Note: the PDK is modified. The flow below ran on IHP SG13G2 with a modified .lib file, in which the cells' delays, pin capacitances and power were randomly rescaled. The results are therefore not those of the original IHP SG13G2. The other PDK files (.lef, .gds, wire RC) are unchanged.

`src/rtl/truth_table_sweeper.sv`:
```
// rtl/truth_table_sweeper.sv - sweeps a 4-input circuit through all patterns and checks its truth table
module truth_table_sweeper #(
  parameter logic [15:0] TRUTH_TABLE   = 16'hDA80,
  parameter int unsigned SETTLE_CYCLES = 4,
  parameter int unsigned SAMPLE_COUNT  = 3
) (
  input  logic        clk_i,
  input  logic        rst_i,
  input  logic        start_i,
  input  logic        abort_i,
  output logic        drv_in1_o,
  output logic        drv_in2_o,
  output logic        drv_in3_o,
  output logic        drv_in4_o,
  input  logic        dut_out_i,
  output logic        busy_o,
  output logic        done_o,
  output logic        pass_o,
  output logic [15:0] captured_o,
  output logic [15:0] mismatch_o,
  output logic [3:0]  first_fail_o,
  output logic        fail_valid_o
);

  localparam logic [2:0] S_IDLE   = 3'd0;
  localparam logic [2:0] S_APPLY  = 3'd1;
  localparam logic [2:0] S_SETTLE = 3'd2;
  localparam logic [2:0] S_SAMPLE = 3'd3;
  localparam logic [2:0] S_RECORD = 3'd4;
  localparam logic [2:0] S_DONE   = 3'd5;

  localparam logic [7:0] SETTLE_LAST = 8'(SETTLE_CYCLES - 1);
  localparam logic [7:0] SAMPLE_LAST = 8'(SAMPLE_COUNT - 1);
  localparam logic [3:0] HALF_COUNT  = 4'(SAMPLE_COUNT / 2);

  logic [2:0]  state_q, state_d;
  logic [3:0]  k_q, k_d;
  logic [7:0]  cnt_q, cnt_d;
  logic [3:0]  ones_q, ones_d;
  logic [3:0]  drv_q, drv_d;
  logic        sync1_q, sync2_q;
  logic [15:0] captured_q, captured_d;
  logic [15:0] mismatch_q, mismatch_d;
  logic [3:0]  first_fail_q, first_fail_d;
  logic        fail_valid_q, fail_valid_d;
  logic        pass_q, pass_d;

  logic vote;
  logic rec_mis;
  logic abortable;

  assign vote      = (ones_q > HALF_COUNT);
  assign rec_mis   = vote ^ TRUTH_TABLE[k_q];
  assign abortable = (state_q != S_IDLE) && (state_q != S_DONE);

  // Two-flop synchronizer for the asynchronous circuit output
  always_ff @(posedge clk_i) begin
    if (rst_i) begin
      sync1_q <= 1'b0;
      sync2_q <= 1'b0;
    end else begin
      sync1_q <= dut_out_i;
      sync2_q <= sync1_q;
    end
  end

  // Next-state logic: sequencing, voting and result recording
  always_comb begin
    state_d      = state_q;
    k_d          = k_q;
    cnt_d        = cnt_q;
    ones_d       = ones_q;
    drv_d        = drv_q;
    captured_d   = captured_q;
    mismatch_d   = mismatch_q;
    first_fail_d = first_fail_q;
    fail_valid_d = fail_valid_q;
    pass_d       = pass_q;

    if (abort_i && abortable) begin
      // Partial results are kept; the current pattern is not recorded.
      state_d = S_IDLE;
      drv_d   = 4'd0;
    end else begin
      case (state_q)
        S_IDLE: begin
          if (start_i) begin
            captured_d   = 16'd0;
            mismatch_d   = 16'd0;
            first_fail_d = 4'd0;
            fail_valid_d = 1'b0;
            pass_d       = 1'b0;
            k_d          = 4'd0;
            state_d      = S_APPLY;
          end
        end
        S_APPLY: begin
          drv_d   = k_q;
          cnt_d   = 8'd0;
          ones_d  = 4'd0;
          state_d = S_SETTLE;
        end
        S_SETTLE: begin
          if (cnt_q == SETTLE_LAST) begin
            cnt_d   = 8'd0;
            state_d = S_SAMPLE;
          end else begin
            cnt_d = cnt_q + 8'd1;
          end
        end
        S_SAMPLE: begin
          ones_d = ones_q + {3'd0, sync2_q};
          if (cnt_q == SAMPLE_LAST) begin
            state_d = S_RECORD;
          end else begin
            cnt_d = cnt_q + 8'd1;
          end
        end
        S_RECORD: begin
          captured_d[k_q] = vote;
          mismatch_d[k_q] = rec_mis;
          if (rec_mis && !fail_valid_q) begin
            first_fail_d = k_q;
            fail_valid_d = 1'b1;
          end
          if (k_q == 4'd15) begin
            // Computed here so pass is already valid during the done pulse.
            pass_d  = (mismatch_d == 16'd0);
            state_d = S_DONE;
          end else begin
            k_d     = k_q + 4'd1;
            state_d = S_APPLY;
          end
        end
        S_DONE: begin
          drv_d   = 4'd0;
          state_d = S_IDLE;
        end
        default: begin
          state_d = S_IDLE;
          drv_d   = 4'd0;
        end
      endcase
    end
  end

  // State and result registers
  always_ff @(posedge clk_i) begin
    if (rst_i) begin
      state_q      <= S_IDLE;
      k_q          <= 4'd0;
      cnt_q        <= 8'd0;
      ones_q       <= 4'd0;
      drv_q        <= 4'd0;
      captured_q   <= 16'd0;
      mismatch_q   <= 16'd0;
      first_fail_q <= 4'd0;
      fail_valid_q <= 1'b0;
      pass_q       <= 1'b0;
    end else begin
      state_q      <= state_d;
      k_q          <= k_d;
      cnt_q        <= cnt_d;
      ones_q       <= ones_d;
      drv_q        <= drv_d;
      captured_q   <= captured_d;
      mismatch_q   <= mismatch_d;
      first_fail_q <= first_fail_d;
      fail_valid_q <= fail_valid_d;
      pass_q       <= pass_d;
    end
  end

  assign drv_in1_o    = drv_q[3];
  assign drv_in2_o    = drv_q[2];
  assign drv_in3_o    = drv_q[1];
  assign drv_in4_o    = drv_q[0];
  assign busy_o       = (state_q != S_IDLE);
  assign done_o       = (state_q == S_DONE);
  assign pass_o       = pass_q;
  assign captured_o   = captured_q;
  assign mismatch_o   = mismatch_q;
  assign first_fail_o = first_fail_q;
  assign fail_valid_o = fail_valid_q;

endmodule
```
`config.mk`:
```
export PLATFORM = ihp-sg13g2
export DESIGN_NAME = truth_table_sweeper
export DESIGN_NICKNAME = d
export VERILOG_FILES = /design/src/rtl/truth_table_sweeper.sv
export SDC_FILE = /design/constraint.sdc
export NUM_CORES = 1
export LEC_CHECK = 0
export ABC_AREA = 1
export BUFFER_PORTS_ARGS = -buffer_cell sg13g2_buf_2
export CORE_MARGIN = 20
export CORE_UTILIZATION = 30
export DETAILED_ROUTE_END_ITERATION = 12
export LIB_FILES = /design/modified/sg13g2_stdcell_typ_1p20V_25C.lib
export PLACE_DENSITY_LB_ADDON = 0.12
export SLEW_MARGIN = 25
export SYNTH_ARGS = -nofsm -noshare
export SYNTH_HDL_FRONTEND = slang
export SYNTH_SLANG_ARGS = --single-unit
```
`constraint.sdc`:
```
create_clock -name clk_i -period 1.3 [get_ports clk_i]
set_input_delay 0.195 -clock clk_i [delete_from_list [all_inputs] [get_ports clk_i]]
set_output_delay 0.195 -clock clk_i [all_outputs]
set_load 0.01 [all_outputs]
```
`ihp-sg13g2_excerpts/config.mk`:
```
# From ihp-sg13g2/config.mk (excerpt)
# A value set with ?= is a default, which the design's own settings replace.
export DONT_USE_CELLS += \
sg13g2_lgcp_1 \
sg13g2_sighold \
sg13g2_slgcp_1 \
sg13g2_dfrbp_2
export IO_PLACER_V ?= Metal2
export IO_PLACER_H ?= Metal3
export CORE_MARGIN ?= 17.5
export PLACE_DENSITY ?= 0.65
export MIN_ROUTING_LAYER    ?= Metal2
export MAX_ROUTING_LAYER    ?= Metal5
```
`ihp-sg13g2_excerpts/tech.lef`:
```
# From ihp-sg13g2/lef/sg13g2_tech.lef (excerpt)
LAYER Metal1
  TYPE ROUTING ;
  DIRECTION HORIZONTAL ;
  PITCH 0.42 ;
  WIDTH 0.16 ;
END Metal1
LAYER Metal2
  TYPE ROUTING ;
  DIRECTION VERTICAL ;
  PITCH 0.48 ;
  WIDTH 0.20 ;
END Metal2
LAYER Metal3
  TYPE ROUTING ;
  DIRECTION HORIZONTAL ;
  PITCH 0.42 ;
  WIDTH 0.20 ;
END Metal3
LAYER Metal4
  TYPE ROUTING ;
  DIRECTION VERTICAL ;
  PITCH 0.48 ;
  WIDTH 0.20 ;
END Metal4
LAYER Metal5
  TYPE ROUTING ;
  DIRECTION HORIZONTAL ;
  PITCH 0.42 ;
  WIDTH 0.20 ;
END Metal5
# From ihp-sg13g2/lef/sg13g2_stdcell.lef (excerpt)
SITE CoreSite
  CLASS CORE ;
  SIZE 0.48 BY 3.78 ;
END CoreSite
```
`ihp-sg13g2_excerpts/setRC.tcl`:
```
# From ihp-sg13g2/setRC.tcl (excerpt)
# kohm/um and pF/um, for estimates until the routed wires are extracted.
set_layer_rc -layer Metal2 -resistance 2.53519E-03 -capacitance 1.69121E-04
set_layer_rc -layer Metal3 -resistance 1.54329E-03 -capacitance 1.82832E-04
set_layer_rc -layer Metal4 -resistance 6.31424E-04 -capacitance 1.66454E-04
set_layer_rc -layer Metal5 -resistance 6.84051E-04 -capacitance 8.57431E-05
set_wire_rc -signal -resistance 2.07259E-03 -capacitance 1.73072E-04
set_wire_rc -clock -resistance 2.48603E-03 -capacitance 1.44812E-04
```
`ihp-sg13g2_excerpts/modified/cells.lib`:
```
/* Modified .lib (not the original IHP SG13G2 values) */
/* An excerpt, not the whole library; the values are the modified ones that the flow read. Cells:
   for some kinds of gate, the type with the most total area after synthesis of run 1. Some cells of
   the worst setup path after layout of run 1 are included. Delay tables are given for some arcs of
   that path, cut to the rows and columns near its slews and loads. The other tables are samples,
   cut to their first index points. Other cells, attributes and tables are omitted. */
/* /design/modified/sg13g2_stdcell_typ_1p20V_25C.lib (modified) */
library (sg13g2_stdcell_typ_1p20V_25C) {
  delay_model : table_lookup;
  capacitive_load_unit (1,pf);
  leakage_power_unit : "1pW";
  time_unit : "1ns";
  voltage_unit : "1V";
  nom_voltage : 1.2;
  power_lut_template (POWER_7x7ds1) {
    variable_1 : input_transition_time;
    variable_2 : total_output_net_capacitance;
  }
  lu_table_template (TIMING_DELAY_7x7ds1) {
    variable_1 : input_net_transition;
    variable_2 : total_output_net_capacitance;
  }
  power_lut_template (passive_POWER_7x1ds1) {
    variable_1 : input_transition_time;
  }
  cell (sg13g2_a21oi_1) {
    area : 9.072;
    cell_leakage_power : 66.3967;
    pin (Y) {
      direction : "output";
      function : "!((A1*A2)+B1)";
      timing () {
        related_pin : "A1";
        timing_sense : negative_unate;
        timing_type : combinational;
        cell_rise (TIMING_DELAY_7x7ds1) {
          index_1 ("0.0186, 0.0966");
          index_2 ("0.001, 0.0234, 0.039");
          values ( \
            "0.0379973, 0.144749, 0.217676", \
            "0.0588447, 0.171041, 0.244311" \
          );
        }
      }
      internal_power () {
        related_pin : "B1";
        rise_power (POWER_7x7ds1) {
          index_1 ("0.0186, 0.0966");
          index_2 ("0.001, 0.0234");
          values ( \
            "0.00257959, 0.00309428", \
            "0.00251122, 0.00280801" \
          );
        }
      }
    }
    pin (A1) {
      direction : "input";
      capacitance : 0.00283308;
    }
    pin (A2) {
      direction : "input";
      capacitance : 0.00286652;
    }
    pin (B1) {
      direction : "input";
      capacitance : 0.00270559;
    }
  }
  cell (sg13g2_and2_1) {
    area : 9.072;
    cell_leakage_power : 86.6943;
    pin (X) {
      direction : "output";
      function : "(A*B)";
      timing () {
        related_pin : "A";
        timing_sense : positive_unate;
        timing_type : combinational;
        cell_rise (TIMING_DELAY_7x7ds1) {
          index_1 ("0.0186, 0.0966, 0.174");
          index_2 ("0.001, 0.0234");
          values ( \
            "0.0556899, 0.113469", \
            "0.0827292, 0.141326", \
            "0.100473, 0.159764" \
          );
        }
      }
    }
    pin (A) {
      direction : "input";
      capacitance : 0.00233916;
    }
    pin (B) {
      direction : "input";
      capacitance : 0.00233323;
    }
  }
  cell (sg13g2_buf_1) {
    area : 7.2576;
    pin (X) {
      direction : "output";
      function : "A";
      timing () {
        related_pin : "A";
        timing_sense : positive_unate;
        timing_type : combinational;
        cell_rise (TIMING_DELAY_7x7ds1) {
          index_1 ("0.0186, 0.0966, 0.174");
          index_2 ("0.0234, 0.039");
          values ( \
            "0.0934052, 0.128702", \
            "0.120875, 0.156229", \
            "0.138331, 0.173618" \
          );
        }
      }
    }
    pin (A) {
      direction : "input";
      capacitance : 0.00217285;
    }
  }
  cell (sg13g2_buf_8) {
    area : 23.5872;
    cell_leakage_power : 477.956;
    pin (X) {
      direction : "output";
      function : "A";
    }
    pin (A) {
      direction : "input";
      capacitance : 0.00822315;
    }
  }
  cell (sg13g2_dfrbpq_1) {
    area : 48.9888;
    cell_leakage_power : 352.256;
    pin (Q) {
      direction : "output";
      function : "IQ";
      timing () {
        related_pin : "CLK";
        timing_sense : non_unate;
        timing_type : rising_edge;
        cell_fall (TIMING_DELAY_7x7ds1) {
          index_1 ("0.0186, 0.0966");
          index_2 ("0.0234, 0.039");
          values ( \
            "0.209118, 0.243731", \
            "0.246853, 0.281603" \
          );
        }
      }
    }
    pin (CLK) {
      direction : "input";
      capacitance : 0.00301895;
      internal_power () {
        rise_power (passive_POWER_7x1ds1) {
          index_1 ("0.0186, 0.0966");
          values ( \
            "0.0193319, 0.0186559" \
          );
        }
      }
    }
    pin (D) {
      direction : "input";
      capacitance : 0.00154739;
    }
    pin (RESET_B) {
      direction : "input";
      capacitance : 0.00554446;
    }
    ff (IQ,IQN) {
      clear : "RESET_B'";
      clocked_on : "CLK";
      next_state : "D";
    }
  }
  cell (sg13g2_inv_1) {
    area : 5.4432;
    cell_leakage_power : 46.6224;
    pin (Y) {
      direction : "output";
      function : "!(A)";
    }
    pin (A) {
      direction : "input";
      capacitance : 0.00352696;
    }
  }
  cell (sg13g2_inv_2) {
    area : 7.2576;
    pin (Y) {
      direction : "output";
      function : "!(A)";
      timing () {
        related_pin : "A";
        timing_sense : negative_unate;
        timing_type : combinational;
        cell_rise (TIMING_DELAY_7x7ds1) {
          index_1 ("0.0186, 0.0966");
          index_2 ("0.001, 0.0468, 0.078");
          values ( \
            "0.0173453, 0.081773, 0.123723", \
            "0.0326536, 0.122915, 0.166546" \
          );
        }
      }
    }
    pin (A) {
      direction : "input";
      capacitance : 0.0069801;
    }
  }
  cell (sg13g2_nand2_1) {
    area : 7.2576;
    cell_leakage_power : 37.373;
    pin (Y) {
      direction : "output";
      function : "!(A*B)";
      internal_power () {
        related_pin : "B";
        rise_power (POWER_7x7ds1) {
          index_1 ("0.0186, 0.0966, 0.174");
          index_2 ("0.001, 0.0234, 0.039");
          values ( \
            "0.00270459, 0.00290915, 0.00287493", \
            "0.00249308, 0.00272041, 0.00272762", \
            "0.00265438, 0.00263491, 0.00268636" \
          );
        }
      }
    }
    pin (A) {
      direction : "input";
      capacitance : 0.00352083;
    }
    pin (B) {
      direction : "input";
      capacitance : 0.00363331;
    }
  }
  cell (sg13g2_nand2_2) {
    area : 10.8864;
    pin (Y) {
      direction : "output";
      function : "!(A*B)";
      timing () {
        related_pin : "B";
        timing_sense : negative_unate;
        timing_type : combinational;
        cell_fall (TIMING_DELAY_7x7ds1) {
          index_1 ("0.0186, 0.0966, 0.174");
          index_2 ("0.001, 0.0468, 0.078");
          values ( \
            "0.0238133, 0.0945613, 0.141771", \
            "0.0407224, 0.120809, 0.168526", \
            "0.0502157, 0.143209, 0.193089" \
          );
        }
      }
    }
    pin (A) {
      direction : "input";
      capacitance : 0.00682178;
    }
    pin (B) {
      direction : "input";
      capacitance : 0.00697002;
    }
  }
  cell (sg13g2_nand3_1) {
    area : 9.072;
    pin (Y) {
      direction : "output";
      function : "!(A*B*C)";
      timing () {
        related_pin : "A";
        timing_sense : negative_unate;
        timing_type : combinational;
        cell_fall (TIMING_DELAY_7x7ds1) {
          index_1 ("0.0186, 0.0966");
          index_2 ("0.001, 0.0234");
          values ( \
            "0.03119, 0.127973", \
            "0.0492886, 0.154128" \
          );
        }
      }
    }
    pin (A) {
      direction : "input";
      capacitance : 0.00351332;
    }
    pin (B) {
      direction : "input";
      capacitance : 0.00367158;
    }
    pin (C) {
      direction : "input";
      capacitance : 0.00363459;
    }
  }
  cell (sg13g2_nor2_1) {
    area : 7.2576;
    cell_leakage_power : 66.3388;
    pin (Y) {
      direction : "output";
      function : "!(A+B)";
    }
    pin (A) {
      direction : "input";
      capacitance : 0.00310149;
    }
    pin (B) {
      direction : "input";
      capacitance : 0.00297744;
    }
  }
  cell (sg13g2_nor2_2) {
    area : 10.8864;
    pin (Y) {
      direction : "output";
      function : "!(A+B)";
      timing () {
        related_pin : "B";
        timing_sense : negative_unate;
        timing_type : combinational;
        cell_rise (TIMING_DELAY_7x7ds1) {
          index_1 ("0.0186, 0.0966, 0.174, 0.3294");
          index_2 ("0.001, 0.0234");
          values ( \
            "0.0307503, 0.098324", \
            "0.0510691, 0.13191", \
            "0.0615245, 0.159997", \
            "0.0760245, 0.202947" \
          );
        }
      }
    }
    pin (A) {
      direction : "input";
      capacitance : 0.00591939;
    }
    pin (B) {
      direction : "input";
      capacitance : 0.00571641;
    }
  }
  cell (sg13g2_o21ai_1) {
    area : 9.072;
    cell_leakage_power : 82.316;
    pin (Y) {
      direction : "output";
      function : "!((A1+A2)*B1)";
      timing () {
        related_pin : "A1";
        timing_sense : negative_unate;
        timing_type : combinational;
        cell_rise (TIMING_DELAY_7x7ds1) {
          index_1 ("0.0186, 0.0966, 0.174");
          index_2 ("0.001, 0.0234, 0.039");
          values ( \
            "0.0675099, 0.225863, 0.334294", \
            "0.0963018, 0.258592, 0.367309", \
            "0.115023, 0.286603, 0.395717" \
          );
        }
      }
    }
    pin (A1) {
      direction : "input";
      capacitance : 0.00300068;
    }
    pin (A2) {
      direction : "input";
      capacitance : 0.00297313;
    }
    pin (B1) {
      direction : "input";
      capacitance : 0.00285657;
    }
  }
  cell (sg13g2_or2_1) {
    area : 9.072;
    cell_leakage_power : 54.0006;
    pin (X) {
      direction : "output";
      function : "(A+B)";
      timing () {
        related_pin : "A";
        timing_sense : positive_unate;
        timing_type : combinational;
        cell_rise (TIMING_DELAY_7x7ds1) {
          index_1 ("0.0186, 0.0966, 0.174");
          index_2 ("0.001, 0.0234");
          values ( \
            "0.042275, 0.0917557", \
            "0.0701478, 0.120021", \
            "0.0881227, 0.138648" \
          );
        }
      }
    }
    pin (A) {
      direction : "input";
      capacitance : 0.00204906;
    }
    pin (B) {
      direction : "input";
      capacitance : 0.00190661;
    }
  }
  cell (sg13g2_tiehi) {
    area : 7.2576;
    cell_leakage_power : 24.9684;
    pin (L_HI) {
      direction : "output";
      function : "1";
    }
  }
  cell (sg13g2_xnor2_1) {
    area : 14.5152;
    cell_leakage_power : 120.756;
    pin (Y) {
      direction : "output";
      function : "!(A^B)";
      timing () {
        related_pin : "A";
        timing_sense : non_unate;
        timing_type : combinational;
        cell_rise (TIMING_DELAY_7x7ds1) {
          index_1 ("0.0186, 0.0966");
          index_2 ("0.001, 0.0234");
          values ( \
            "0.0407971, 0.139811", \
            "0.0614534, 0.163937" \
          );
        }
      }
    }
    pin (A) {
      direction : "input";
      capacitance : 0.00635262;
    }
    pin (B) {
      direction : "input";
      capacitance : 0.00574979;
    }
  }
}
```
The following results are with the modified .lib, not the original.
# Use of the excerpt's cells after synthesis of run 1
# synth_cells_by_type
cell	n	total_area_um2
dfrbpq_1	64	3135.3
nand2_1	120	870.9
a21oi_1	64	580.6
nor2_1	45	326.6
o21ai_1	26	235.9
inv_1	43	234.1
nand3_1	24	217.7
buf_8	4	94.3
nand2_2	7	76.2
buf_1	10	72.6
nor2_2	6	65.3
inv_2	5	36.3
xnor2_1	2	29.0
and2_1	2	18.1
or2_1	2	18.1
tiehi	1	7.3
other types (15)	50	520.7
all cells	475	6539.0

# Worst setup path after layout of run 1, arc by arc
# With extracted wires. A load is pins plus wire; the timer also models wire resistance, so a delay can differ from the table's value at that load.
# layout_path_start
path_type	register to register
launch_clk_at_ns	0.2249
# layout_path_arcs
cell	pins	edge_in_out	wire_delay_in_ns	input_transition_ns	load_cap_pF	arc_delay_ns	t_out_ns
dfrbpq_1	CLK -> Q	rise -> fall	0.0000	0.0210	0.0320	0.2293	0.4542
nor2_2	B -> Y	fall -> rise	0.0003	0.1036	0.0188	0.1176	0.5721
inv_1	A -> Y	rise -> fall	0.0002	0.1027	0.0274	0.1262	0.6984
a21oi_2	B1 -> Y	fall -> rise	0.0002	0.0969	0.0177	0.0966	0.7952
nand2_2	B -> Y	rise -> fall	0.0003	0.0841	0.0177	0.0666	0.8621
inv_4	A -> Y	fall -> rise	0.0001	0.0505	0.0218	0.0391	0.9013
buf_1	A -> X	rise -> rise	0.0002	0.0329	0.0272	0.1069	1.0083
nand2_2	B -> Y	rise -> fall	0.0003	0.0946	0.0338	0.0970	1.1056
inv_2	A -> Y	fall -> rise	0.0006	0.0892	0.0208	0.0690	1.1752
nand3_1	A -> Y	rise -> fall	0.0001	0.0581	0.0067	0.0661	1.2414
a21oi_1	A1 -> Y	fall -> rise	0.0001	0.0592	0.0034	0.0607	1.3022
# layout_capture
arrival_time_ns	1.3023
t_required_ns	1.4000
slack_ns	0.0978

The following results are with the modified .lib, not the original.
==> impl_metrics.env, run 1 <==
export IMPL_outcome="finished with violations"
export IMPL_violations_in_the_final_reports="fanout limit"
export IMPL_floorplan_initialDensity_pct=30.9
export IMPL_timing_critical_path_fanout_max=7
export IMPL_timing_worst_slew_pin_value_ns=0.252
export IMPL_final_hold_worst_slack_ns=0.114
export IMPL_drtAntennaViolNets=0
export IMPL_timing_critical_path_slowest_stage_cell="sg13g2_dfrbpq_1"
export IMPL_drv_cap=0
export IMPL_drtIter0Drc=141
export IMPL_postSynth_topFlopCell="sg13g2_dfrbpq_1"
export IMPL_finalCriticalPeriod_ns=1.20
export IMPL_post_synth_num_cell_types=31
export IMPL_row_count=38
export IMPL_die_h_um=188
export IMPL_synth_top_cell_area_share_pct=47.9
export IMPL_crit_path_launch="state_q[0]$_SDFFE_PP0P_"
export IMPL_crit_type="reg2reg"
export IMPL_placed_cells_incl_taps=605
export IMPL_timing_clock_skew_ns=0.00270
export IMPL_avgViaCountPerCell=5.32
export IMPL_most_used_cells_in_the_layout_excluding_fill_and_tap_cells="sg13g2_nand2_1 (120), sg13g2_a21oi_1 (64), sg13g2_dfrbpq_1 (64), sg13g2_tiehi (64), sg13g2_buf_2 (52)"
export IMPL_holdPathStages=2
export IMPL_ys_warn_count=1
export IMPL_layout_drive_gt1_share_pct=14.9
export IMPL_critical_path_endpoint_type="flip-flop"
export IMPL_drcViolationCount=0
export IMPL_die_width_um=188
export IMPL_num_fill_cells=1412
export IMPL_critical_path_cell_chain="nor2_2, inv_1, a21oi_2, nand2_2, inv_4, buf_1, nand2_2, inv_2, nand3_1, a21oi_1"
export IMPL_hpwl_mm=11.2
export IMPL_syn_to_final_growth_pct=26.6
export IMPL_crit_share_post_route_pct=92.5
export IMPL_ir_worst_vdd_v=0.0261
export IMPL_worst_endpoint_required_ns=1.40
export IMPL_path_buf_inv=4
export IMPL_finalInstanceArea_sq_mm=0.00828
export IMPL_clock_latency_ns=0.22
export IMPL_port_buffers=48
export IMPL_worst_path_largest_cell_delay_ns=0.23
export IMPL_grt_first_pass_wirelength_mm=22.2
export IMPL_clock_path_buffers=2
export IMPL_globalplace_congestion=0.496
export IMPL_cp_num_cells=10
export IMPL_utilization_pct=39.1
export IMPL_antenna_cells_inserted=0
export IMPL_cts_max_level=4
export IMPL_via_count=3324
export IMPL_cp_start_kind="flip-flop"
export IMPL_r2r_setup_slack_ns=0.1
export IMPL_crit_reg2reg_launch="state_q[0]$_SDFFE_PP0P_"
export IMPL_numCtsBuffers=17
export IMPL_grt_antenna_before_repair=0
export IMPL_detailed_route_wire_length_mm=14.0
export IMPL_dpl_instance_area_sq_mm=0.00750
export IMPL_cellPowerDensity_mw_per_mm2=1130
export IMPL_filler_free_cell_count_of_the_finished_design=625
export IMPL_cellLeakagePower_nw=381
export IMPL_critical_path_top_cell_by_count="sg13g2_nand2_2"
export IMPL_first_global_vias=3564
export IMPL_num_nets_final=632
export IMPL_top_family_by_delay_on_critical_path="simple AND/OR/NAND/NOR gates"
export IMPL_timing_fmax_mhz=832
export IMPL_cts_root_buffer_cell="sg13g2_buf_8"
export IMPL_synth_area_leader_cell="sg13g2_dfrbpq_1"
export IMPL_detailedPlace_worstSlack_ns=0.0650
export IMPL_cts_tree="built"
export IMPL_area_enclosed_by_the_die_boundary_sq_mm=0.0352
export IMPL_holdCritPathClass="in2reg"
export IMPL_synth_seq_cells=64
export IMPL_synth_instances=475
export IMPL_tapCellCount=0
export IMPL_drv_fanout=1
export IMPL_totalPowerFinal_mw=9.34
export IMPL_grt_max_degree=17
export IMPL_worst_slew_margin_rel_pct=90.0
export IMPL_ioPinCount=49
export IMPL_firstDrtPassIters=4
export IMPL_syn_mean_instance_area_sq_um=13.8
export IMPL_final_common_cell="sg13g2_nand2_1"
export IMPL_grtUsageTotal_pct=5.55
export IMPL_sequential_area_share_after_synthesis_pct=47.9
export IMPL_final_setup_worst_slack_ns=0.0978
export IMPL_final_hold_violation_count=0
export IMPL_core_sq_mm=0.0212
export IMPL_gr_overflow_total=0
export IMPL_mappedNetlistArea_sq_mm=0.00654
export IMPL_synth_top_cells_by_area="sg13g2_dfrbpq_1 (48%), sg13g2_nand2_1 (13%), sg13g2_a21oi_1 (8.9%)"
export IMPL_number_of_slew_limit_violations_in_the_final_report=0
export IMPL_ff2ff_path_depth=10
export IMPL_timing_setup_tns_ns=0
export IMPL_worst_setup_hold_path_clk_slew_ns=0.02
export IMPL_clock_sinks=64
export IMPL_setup_viol=0
export IMPL_min_from="rst_i"
export IMPL_timing_critical_path_arrival_ns=1.30
export IMPL_detail_route_wl_per_cell_um=22.3
-- layer usage --
layer,track usage [%],routed length [um],up-vias
Metal5,0,7,-
Metal1,-,-,1818
Metal4,0.0883,226,2
Metal2,12.7,6930,1473
Metal3,9.74,6790,31
-- kinds of logic after synthesis --
logic type	count (synthesis)	share of synthesized area, %
simple gates	244	30.0
flops	64	47.9
xor+xnor	2	0.444
other cells	1	0.111
buf+inv	68	7.82
compound gates	96	13.7
-- worst register-to-register path, stage delays in order (launching register included) --
cell,delay (ns)
sg13g2_dfrbpq_1,0.23
sg13g2_nor2_2,0.12
sg13g2_inv_1,0.13
sg13g2_a21oi_2,0.10
sg13g2_nand2_2,0.07
sg13g2_inv_4,0.04
sg13g2_buf_1,0.11
sg13g2_nand2_2,0.10
sg13g2_inv_2,0.07
sg13g2_nand3_1,0.07
sg13g2_a21oi_1,0.06
-- registers in the layout, indices dropped and copies added (netlist names), named ones only --
signal	flops
pass_o	1
mismatch_o	16
state_q	3
ones_q	4
cnt_q	8
sync2_q	1
sync1_q	1
fail_valid_o	1
first_fail_o	4
captured_o	16
k_q	4
drv_q	4
-- synth_stat cells, drive strengths merged, types with 2 or more instances --
| cell type | number |
|---|---|
| a21o | 2 |
| a21oi | 65 |
| a22oi | 2 |
| and2 | 2 |
| buf | 18 |
| dfrbpq | 64 |
| inv | 50 |
| nand2 | 127 |
| nand2b | 21 |
| nand3 | 24 |
| nand4 | 4 |
| nor2 | 51 |
| nor2b | 4 |
| nor3 | 5 |
| nor4 | 2 |
| o21ai | 26 |
| or2 | 2 |
| xnor2 | 2 |
-- final cells by class --
| class | count | area, sq um | share of cell area, % |
|---|---|---|---|
| inverter | 50 | 292 | 3.53 |
| tie | 64 | 464 | 5.61 |
| timing repair buffer | 88 | 749 | 9.06 |
| sequential | 64 | 3140 | 37.9 |
| multi-input combinational | 342 | 2880 | 34.9 |
| clock buffer | 17 | 749 | 9.06 |
-- worst paths after layout --
kind / end
min: k_q[2]$_SDFFE_PP0P_
max: first_fail_o[3]$_SDFFE_PP0P_
min reg2reg: sync2_q$_SDFF_PP0_
max reg2reg: first_fail_o[3]$_SDFFE_PP0P_
-- report_power, final --
part / switching, mW / internal, mW
Clock: 0.717 / 2.87
Combinational: 0.565 / 0.326
Sequential: 0.0431 / 4.82
-- what timing repair did --
item | in CTS | in global routing
resized for setup | 0 | 1
hold buffers | 0 | 0
setup buffers | 0 | 3
setup endpoints to repair | 0 | 11
(Power assumes the default switching activity.)
==> inputs of run 2 (changes only) <==
Settings changed: PLACE_DENSITY_LB_ADDON 0.12 to unset.
The following results are with the modified .lib, not the original.
==> impl_metrics.env, run 2 (synthesized netlist as in run 1, its figures left out) <==
export IMPL_outcome="finished with violations"
export IMPL_timing_critical_path_fanout_max=8
export IMPL_cellPowerDensity_mw_per_mm2=1130
export IMPL_hpwl_mm=10.9
export IMPL_ir_worst_vdd_v=0.0138
export IMPL_gr_overflow_total=0
export IMPL_ff2ff_path_depth=9
export IMPL_syn_to_final_growth_pct=25.4
export IMPL_clock_path_buffers=2
export IMPL_crit_path_launch="state_q[2]$_SDFFE_PP0P_"
export IMPL_sequential_cell_area_sq_mm=0.00314
export IMPL_crit_type="reg2reg"
export IMPL_firstDrtPassIters=4
export IMPL_detail_route_wl_per_cell_um=22.2
export IMPL_power_switching_mw=1.29
export IMPL_num_fill_cells=1399
export IMPL_grt_antenna_before_repair=0
export IMPL_drv_cap=0
export IMPL_critical_path_endpoint_type="flip-flop"
export IMPL_globalplace_congestion=0.493
export IMPL_number_of_buffers_inserted_to_repair_setup_after_cts=0
export IMPL_grtUsageTotal_pct=5.32
export IMPL_antenna_cells_inserted=0
export IMPL_tapCellCount=0
export IMPL_grt_first_pass_wirelength_mm=21.4
export IMPL_die_h_um=188
export IMPL_via_count=3358
export IMPL_drcViolationCount=0
export IMPL_cts_max_level=4
export IMPL_share_of_power_burned_in_registers_pct=52.5
export IMPL_crit_path_end="mismatch_o[11]$_SDFFE_PP0P_"
export IMPL_ioPinCount=49
export IMPL_timing_fmax_mhz=838
export IMPL_grt_setup_unrepaired="no"
export IMPL_setup_viol=0
export IMPL_final_hold_violation_count=0
export IMPL_final_common_cell="sg13g2_nand2_1"
export IMPL_timing_clock_skew_ns=0.00776
export IMPL_cellLeakagePower_nw=384
export IMPL_avgViaCountPerCell=5.46
export IMPL_most_used_cells_in_the_layout_excluding_fill_and_tap_cells="sg13g2_nand2_1 (120), sg13g2_a21oi_1 (64), sg13g2_tiehi (64)"
export IMPL_num_nets_final=622
export IMPL_final_hold_worst_slack_ns=0.119
export IMPL_port_buffers=48
export IMPL_worst_setup_hold_path_clk_slew_ns=0.02
export IMPL_multiInputGateArea_sq_mm=0.00289
export IMPL_drtIter0Drc=188
export IMPL_detailed_route_wire_length_mm=13.6
export IMPL_drv_fanout=1
export IMPL_cp_start_kind="flip-flop"
export IMPL_number_of_slew_limit_violations_in_the_final_report=0
export IMPL_crit_reg2reg_capture="mismatch_o[11]$_SDFFE_PP0P_"
export IMPL_holdCritPathClass="in2reg"
export IMPL_timing_setup_tns_ns=0
export IMPL_power_internal_mw=7.99
export IMPL_power_frac_comb_pct=9.1
export IMPL_crit_reg2reg_launch="state_q[2]$_SDFFE_PP0P_"
export IMPL_layout_drive_gt1_share_pct=15.1
export IMPL_row_count=38
export IMPL_power_frac_clock_pct=38.4
export IMPL_violations_in_the_final_reports="fanout limit"
export IMPL_clock_sinks=64
export IMPL_timing_critical_path_arrival_ns=1.29
export IMPL_floorplan_initialDensity_pct=30.9
export IMPL_switching_part_of_the_total_power_pct=13.9
export IMPL_r2r_setup_slack_ns=0.11
export IMPL_die_width_um=188
export IMPL_worst_slew_margin_rel_pct=89.5
export IMPL_timing_worst_slew_pin_value_ns=0.262
export IMPL_drtAntennaViolNets=0
export IMPL_clock_latency_ns=0.23
export IMPL_numCtsBuffers=17
export IMPL_cts_root_buffer_cell="sg13g2_buf_8"
export IMPL_cts_tree="built"
export IMPL_finalCriticalPeriod_ns=1.19
export IMPL_core_sq_mm=0.0212
export IMPL_worst_endpoint_required_ns=1.40
export IMPL_first_global_vias=3385
export IMPL_post_cts_hold_buffer_count=0
export IMPL_area_enclosed_by_the_die_boundary_sq_mm=0.0352
export IMPL_grt_max_degree=17
export IMPL_crit_share_post_route_pct=91.8
==> run 2: area by class of cell <==
class                      count  area share (%)
sequential                    64            38.3
tie                           64            5.66
clock buffer                  17            9.14
timing repair buffer          78            8.08
inverter                      50            3.56
multi-input combinational    342            35.3
==> run 2: worst max-delay path: stages, from the launching register on <==
cell and delay, ns:
sg13g2_dfrbpq_1 0.24, sg13g2_inv_1 0.12, sg13g2_nand2_1 0.05, sg13g2_nand3_1 0.08, sg13g2_nand2_2 0.05, sg13g2_buf_1 0.12
sg13g2_buf_1 0.15, sg13g2_buf_1 0.14, sg13g2_nand2_1 0.05, sg13g2_a21oi_1 0.07
==> run 2: worst min path at each step <==
stage	start	end	slack, ns	cells past startpoint
final	dut_out_i	sync1_q$_SDFF_PP0_	0.12	2
after global routing	dut_out_i	sync1_q$_SDFF_PP0_	0.11	2
after CTS	dut_out_i	sync1_q$_SDFF_PP0_	0.11	2
after detailed placement	sync1_q$_SDFF_PP0_	sync2_q$_SDFF_PP0_	0.26	1
after global placement	sync1_q$_SDFF_PP0_	sync2_q$_SDFF_PP0_	0.25	1
after floorplan	sync1_q$_SDFF_PP0_	sync2_q$_SDFF_PP0_	0.25	1
==> run 2: layer usage <==
layer / track usage [%] / wire length, um / vias up
Metal1: - / - / 1804
Metal2: 13.7 / 7290 / 1477
Metal3: 8.22 / 5870 / 77
Metal4: 0 / 467 / 0
Metal5: 0 / 0 / -
==> run 2: power groups by stage <==
stage               combinational, mW  sequential, mW  clock [mW]
global placement                0.816            4.89           0
global route                    0.933            4.87        3.70
finish                          0.845            4.87        3.56
detailed placement              0.837            4.90           0
floorplan                       0.637            4.88           0
CTS                             0.840            4.86        3.62
==> run 2: through the flow <==
step | util [%] | worst slack, ns | cells | instance area (sq um) | total power, mW
global placement | 35.1 | 0.0637 | 598 | 7440 | 5.71
finish | 38.7 | 0.106 | 615 | 8200 | 9.28
CTS | 38.7 | 0.0626 | 615 | 8190 | 9.32
detailed placement | 35.1 | 0.0756 | 598 | 7440 | 5.73
global route | 38.7 | 0.00134 | 615 | 8200 | 9.51
floorplan | - | 0.303 | 538 | 7000 | 5.52
==> run 2: repair_timing <==
item | in CTS | in global routing
endpoints found under the setup margin | 0 | 1
gates resized for setup | 0 | 4
endpoints found under the hold margin | 0 | 0
==> inputs of run 3 (changes only) <==
Settings changed: ABC_AREA 1 to unset, CORE_UTILIZATION 30 to 58, PLACE_DENSITY set to 0.89.
The following results are with the modified .lib, not the original.
==> impl_metrics.env, run 3 <==
export IMPL_clock_sinks=64
export IMPL_first_global_vias=3268
export IMPL_ir_worst_vdd_v=0.00818
export IMPL_most_used_cells_in_the_layout_excluding_fill_and_tap_cells="sg13g2_nor2_1 (65), sg13g2_dfrbpq_1 (64), sg13g2_tiehi (64)"
export IMPL_detailed_route_wire_length_mm=12.8
export IMPL_violations_in_the_final_reports="fanout limit"
export IMPL_avgViaCountPerCell=6.10
export IMPL_timing_worst_slew_pin_value_ns=0.297
export IMPL_gr_usage_metal3_pct=13.2
export IMPL_sequential_area_share_after_synthesis_pct=49.4
export IMPL_clock_latency_ns=0.26
export IMPL_post_synth_num_cell_types=36
export IMPL_synth_top_cell_area_share_pct=49.4
export IMPL_timing_fmax_mhz=861
export IMPL_finalCriticalPeriod_ns=1.16
export IMPL_synth_top_cells_by_area="sg13g2_dfrbpq_1 (49%), sg13g2_a22oi_1 (7.5%), sg13g2_nor2_1 (7.4%)"
export IMPL_mappedNetlistArea_sq_mm=0.00634
export IMPL_worst_endpoint_required_ns=1.43
export IMPL_crit_share_post_route_pct=89.4
export IMPL_grt_setup_unrepaired="no"
export IMPL_cp_start_kind="flip-flop"
export IMPL_synth_seq_cells=64
export IMPL_globalRoutemetal2Util_pct=21.9
export IMPL_cts_root_buffer_cell="sg13g2_buf_4"
export IMPL_grt_metal4_usage_pct=0.197
export IMPL_worst_slew_margin_rel_pct=88.2
export IMPL_port_buffers=48
export IMPL_gr_overflow_total=0
export IMPL_synth_most_common_cell="sg13g2_nor2_1"
export IMPL_postSynth_topFlopCell="sg13g2_dfrbpq_1"
export IMPL_number_of_buffers_inserted_to_repair_setup_after_cts=0
export IMPL_timing_setup_tns_ns=0
export IMPL_syn_to_final_growth_pct=20.8
export IMPL_drtAntennaViolNets=0
export IMPL_row_count=26
export IMPL_worst_setup_hold_path_clk_slew_ns=0.03
export IMPL_via_count=3319
export IMPL_drtIter0Drc=353
export IMPL_tapCellCount=0
export IMPL_critical_path_endpoint_type="flip-flop"
export IMPL_post_cts_hold_buffer_count=0
export IMPL_detail_route_wl_per_cell_um=23.5
export IMPL_area_enclosed_by_the_die_boundary_sq_mm=0.0209
export IMPL_drcViolationCount=0
export IMPL_timing_critical_path_arrival_ns=1.30
export IMPL_antenna_cells_inserted=0
export IMPL_final_common_cell="sg13g2_nor2_1"
export IMPL_filler_free_cell_count_of_the_finished_design=544
export IMPL_setup_viol=0
export IMPL_grt_first_pass_wirelength_mm=20.5
export IMPL_globalplace_congestion=0.507
export IMPL_cts_max_level=4
export IMPL_timing_clock_skew_ns=0.00481
export IMPL_layout_drive_gt1_share_pct=15.6
export IMPL_cellPowerDensity_mw_per_mm2=1010
export IMPL_cts_tree="built"
export IMPL_final_hold_violation_count=0
export IMPL_placed_cells_incl_taps=527
export IMPL_holdCritPathClass="in2reg"
export IMPL_firstDrtPassIters=4
export IMPL_grt_busiest_layer="Metal2"
export IMPL_outcome="finished with violations"
export IMPL_core_sq_mm=0.0102
export IMPL_num_nets_final=551
export IMPL_cellLeakagePower_nw=108
export IMPL_multiInputGateArea_sq_mm=0.00281
export IMPL_die_width_um=145
export IMPL_timing_critical_path_fanout_max=8
export IMPL_hpwl_mm=9.90
export IMPL_grtUsageTotal_pct=8.55
export IMPL_ioPinCount=49
export IMPL_crit_type="reg2reg"
export IMPL_grt_antenna_before_repair=0
export IMPL_syn_mean_instance_area_sq_um=15.9
export IMPL_drv_cap=0
export IMPL_floorplan_initialDensity_pct=62.0
export IMPL_ys_warn_count=1
export IMPL_numCtsBuffers=17
export IMPL_cts_resized_gates=0
export IMPL_synth_area_leader_cell="sg13g2_dfrbpq_1"
export IMPL_sequential_cell_area_sq_mm=0.00314
export IMPL_clock_path_buffers=2
export IMPL_num_fill_cells=482
export IMPL_synth_top_cells_by_count="sg13g2_nor2_1 (65), sg13g2_dfrbpq_1 (64), sg13g2_a22oi_1 (44), sg13g2_o21ai_1 (36), sg13g2_nand2_1 (22)"
export IMPL_number_of_slew_limit_violations_in_the_final_report=0
export IMPL_grt_max_degree=17
export IMPL_drv_fanout=1
export IMPL_die_h_um=145
export IMPL_synth_instances=399
## run 3: cell count changes after synthesis, sizes merged, moves of 7 or more
cell / change
nor2b: +8
inv: -38
nand2b: -12
nand3: -14
nand2: -104
a22oi: +42
nor2: +20
xor2: +9
buf: +9
nor3: +13
o21ai: +10
and2: +7
a21oi: -46
## run 3: logic make-up after synthesis
| kind of cell | synth area share [%] |
|---|---|
| other | 0.114 |
| AND/OR/NAND/NOR | 24.3 |
| flip-flops | 49.4 |
| buffers and inverters | 6.12 |
| AO/OA/AOI/OAI | 17.0 |
| XOR/XNOR | 2.75 |
| multiplexers | 0.286 |
## run 3: metrics by stage
step / total power [mW] / hold WS [ns] / cell area, sq um / util (%) / setup slack (ns)
after global placement: 5.71 / 0.249 / 7270 / 71.0 / 0.210
after global routing: 7.91 / 0.0594 / 7660 / 74.8 / 0.0398
final: 7.73 / 0.0783 / 7660 / 74.8 / 0.138
after floorplan: 5.59 / 0.246 / 6800 / - / 0.273
after detailed placement: 5.74 / 0.253 / 7270 / 71.0 / 0.172
after CTS: 7.73 / 0.0680 / 7660 / 74.8 / 0.125
## run 3: path summary, 6_finish.rpt
check                              to  cells past startpoint  slack (ns)                start
setup / recovery  pass_o$_SDFFE_PP0P_                      6        0.14  k_q[2]$_SDFFE_PP0P_
hold / removal     sync1_q$_SDFF_PP0_                      2        0.08            dut_out_i
setup reg to reg  pass_o$_SDFFE_PP0P_                      6        0.14  k_q[2]$_SDFFE_PP0P_
hold reg to reg    sync2_q$_SDFF_PP0_                      1        0.25   sync1_q$_SDFF_PP0_
## run 3: area by class of cell
cell class / count / share of cell area (%)
multi-input cells: 295 / 36.7
repair buffers: 92 / 10.3
inverters: 12 / 0.876
clock buffers: 17 / 5.11
tie cells: 64 / 6.06
flip-flops and latches: 64 / 40.9
## run 3: critical path, stage by stage, from the launching register on
cell	delay [ns]
sg13g2_dfrbpq_1	0.24
sg13g2_buf_1	0.18
sg13g2_and3_1	0.18
sg13g2_nand3_1	0.07
sg13g2_nor4_1	0.17
sg13g2_nand4_1	0.11
sg13g2_o21ai_1	0.08
## run 3: routing by layer
layer | up-vias | routed length, um
Metal4 | 12 | 720
Metal3 | 145 | 5480
Metal1 | 1675 | -
Metal5 | - | 58
Metal2 | 1487 | 6530
## run 3: power by group
part / total (mW) / internal (mW) / switching, mW
combinational: 0.878 / 0.345 / 0.533
clock: 2.00 / 1.44 / 0.553
sequential: 4.86 / 4.80 / 0.0547
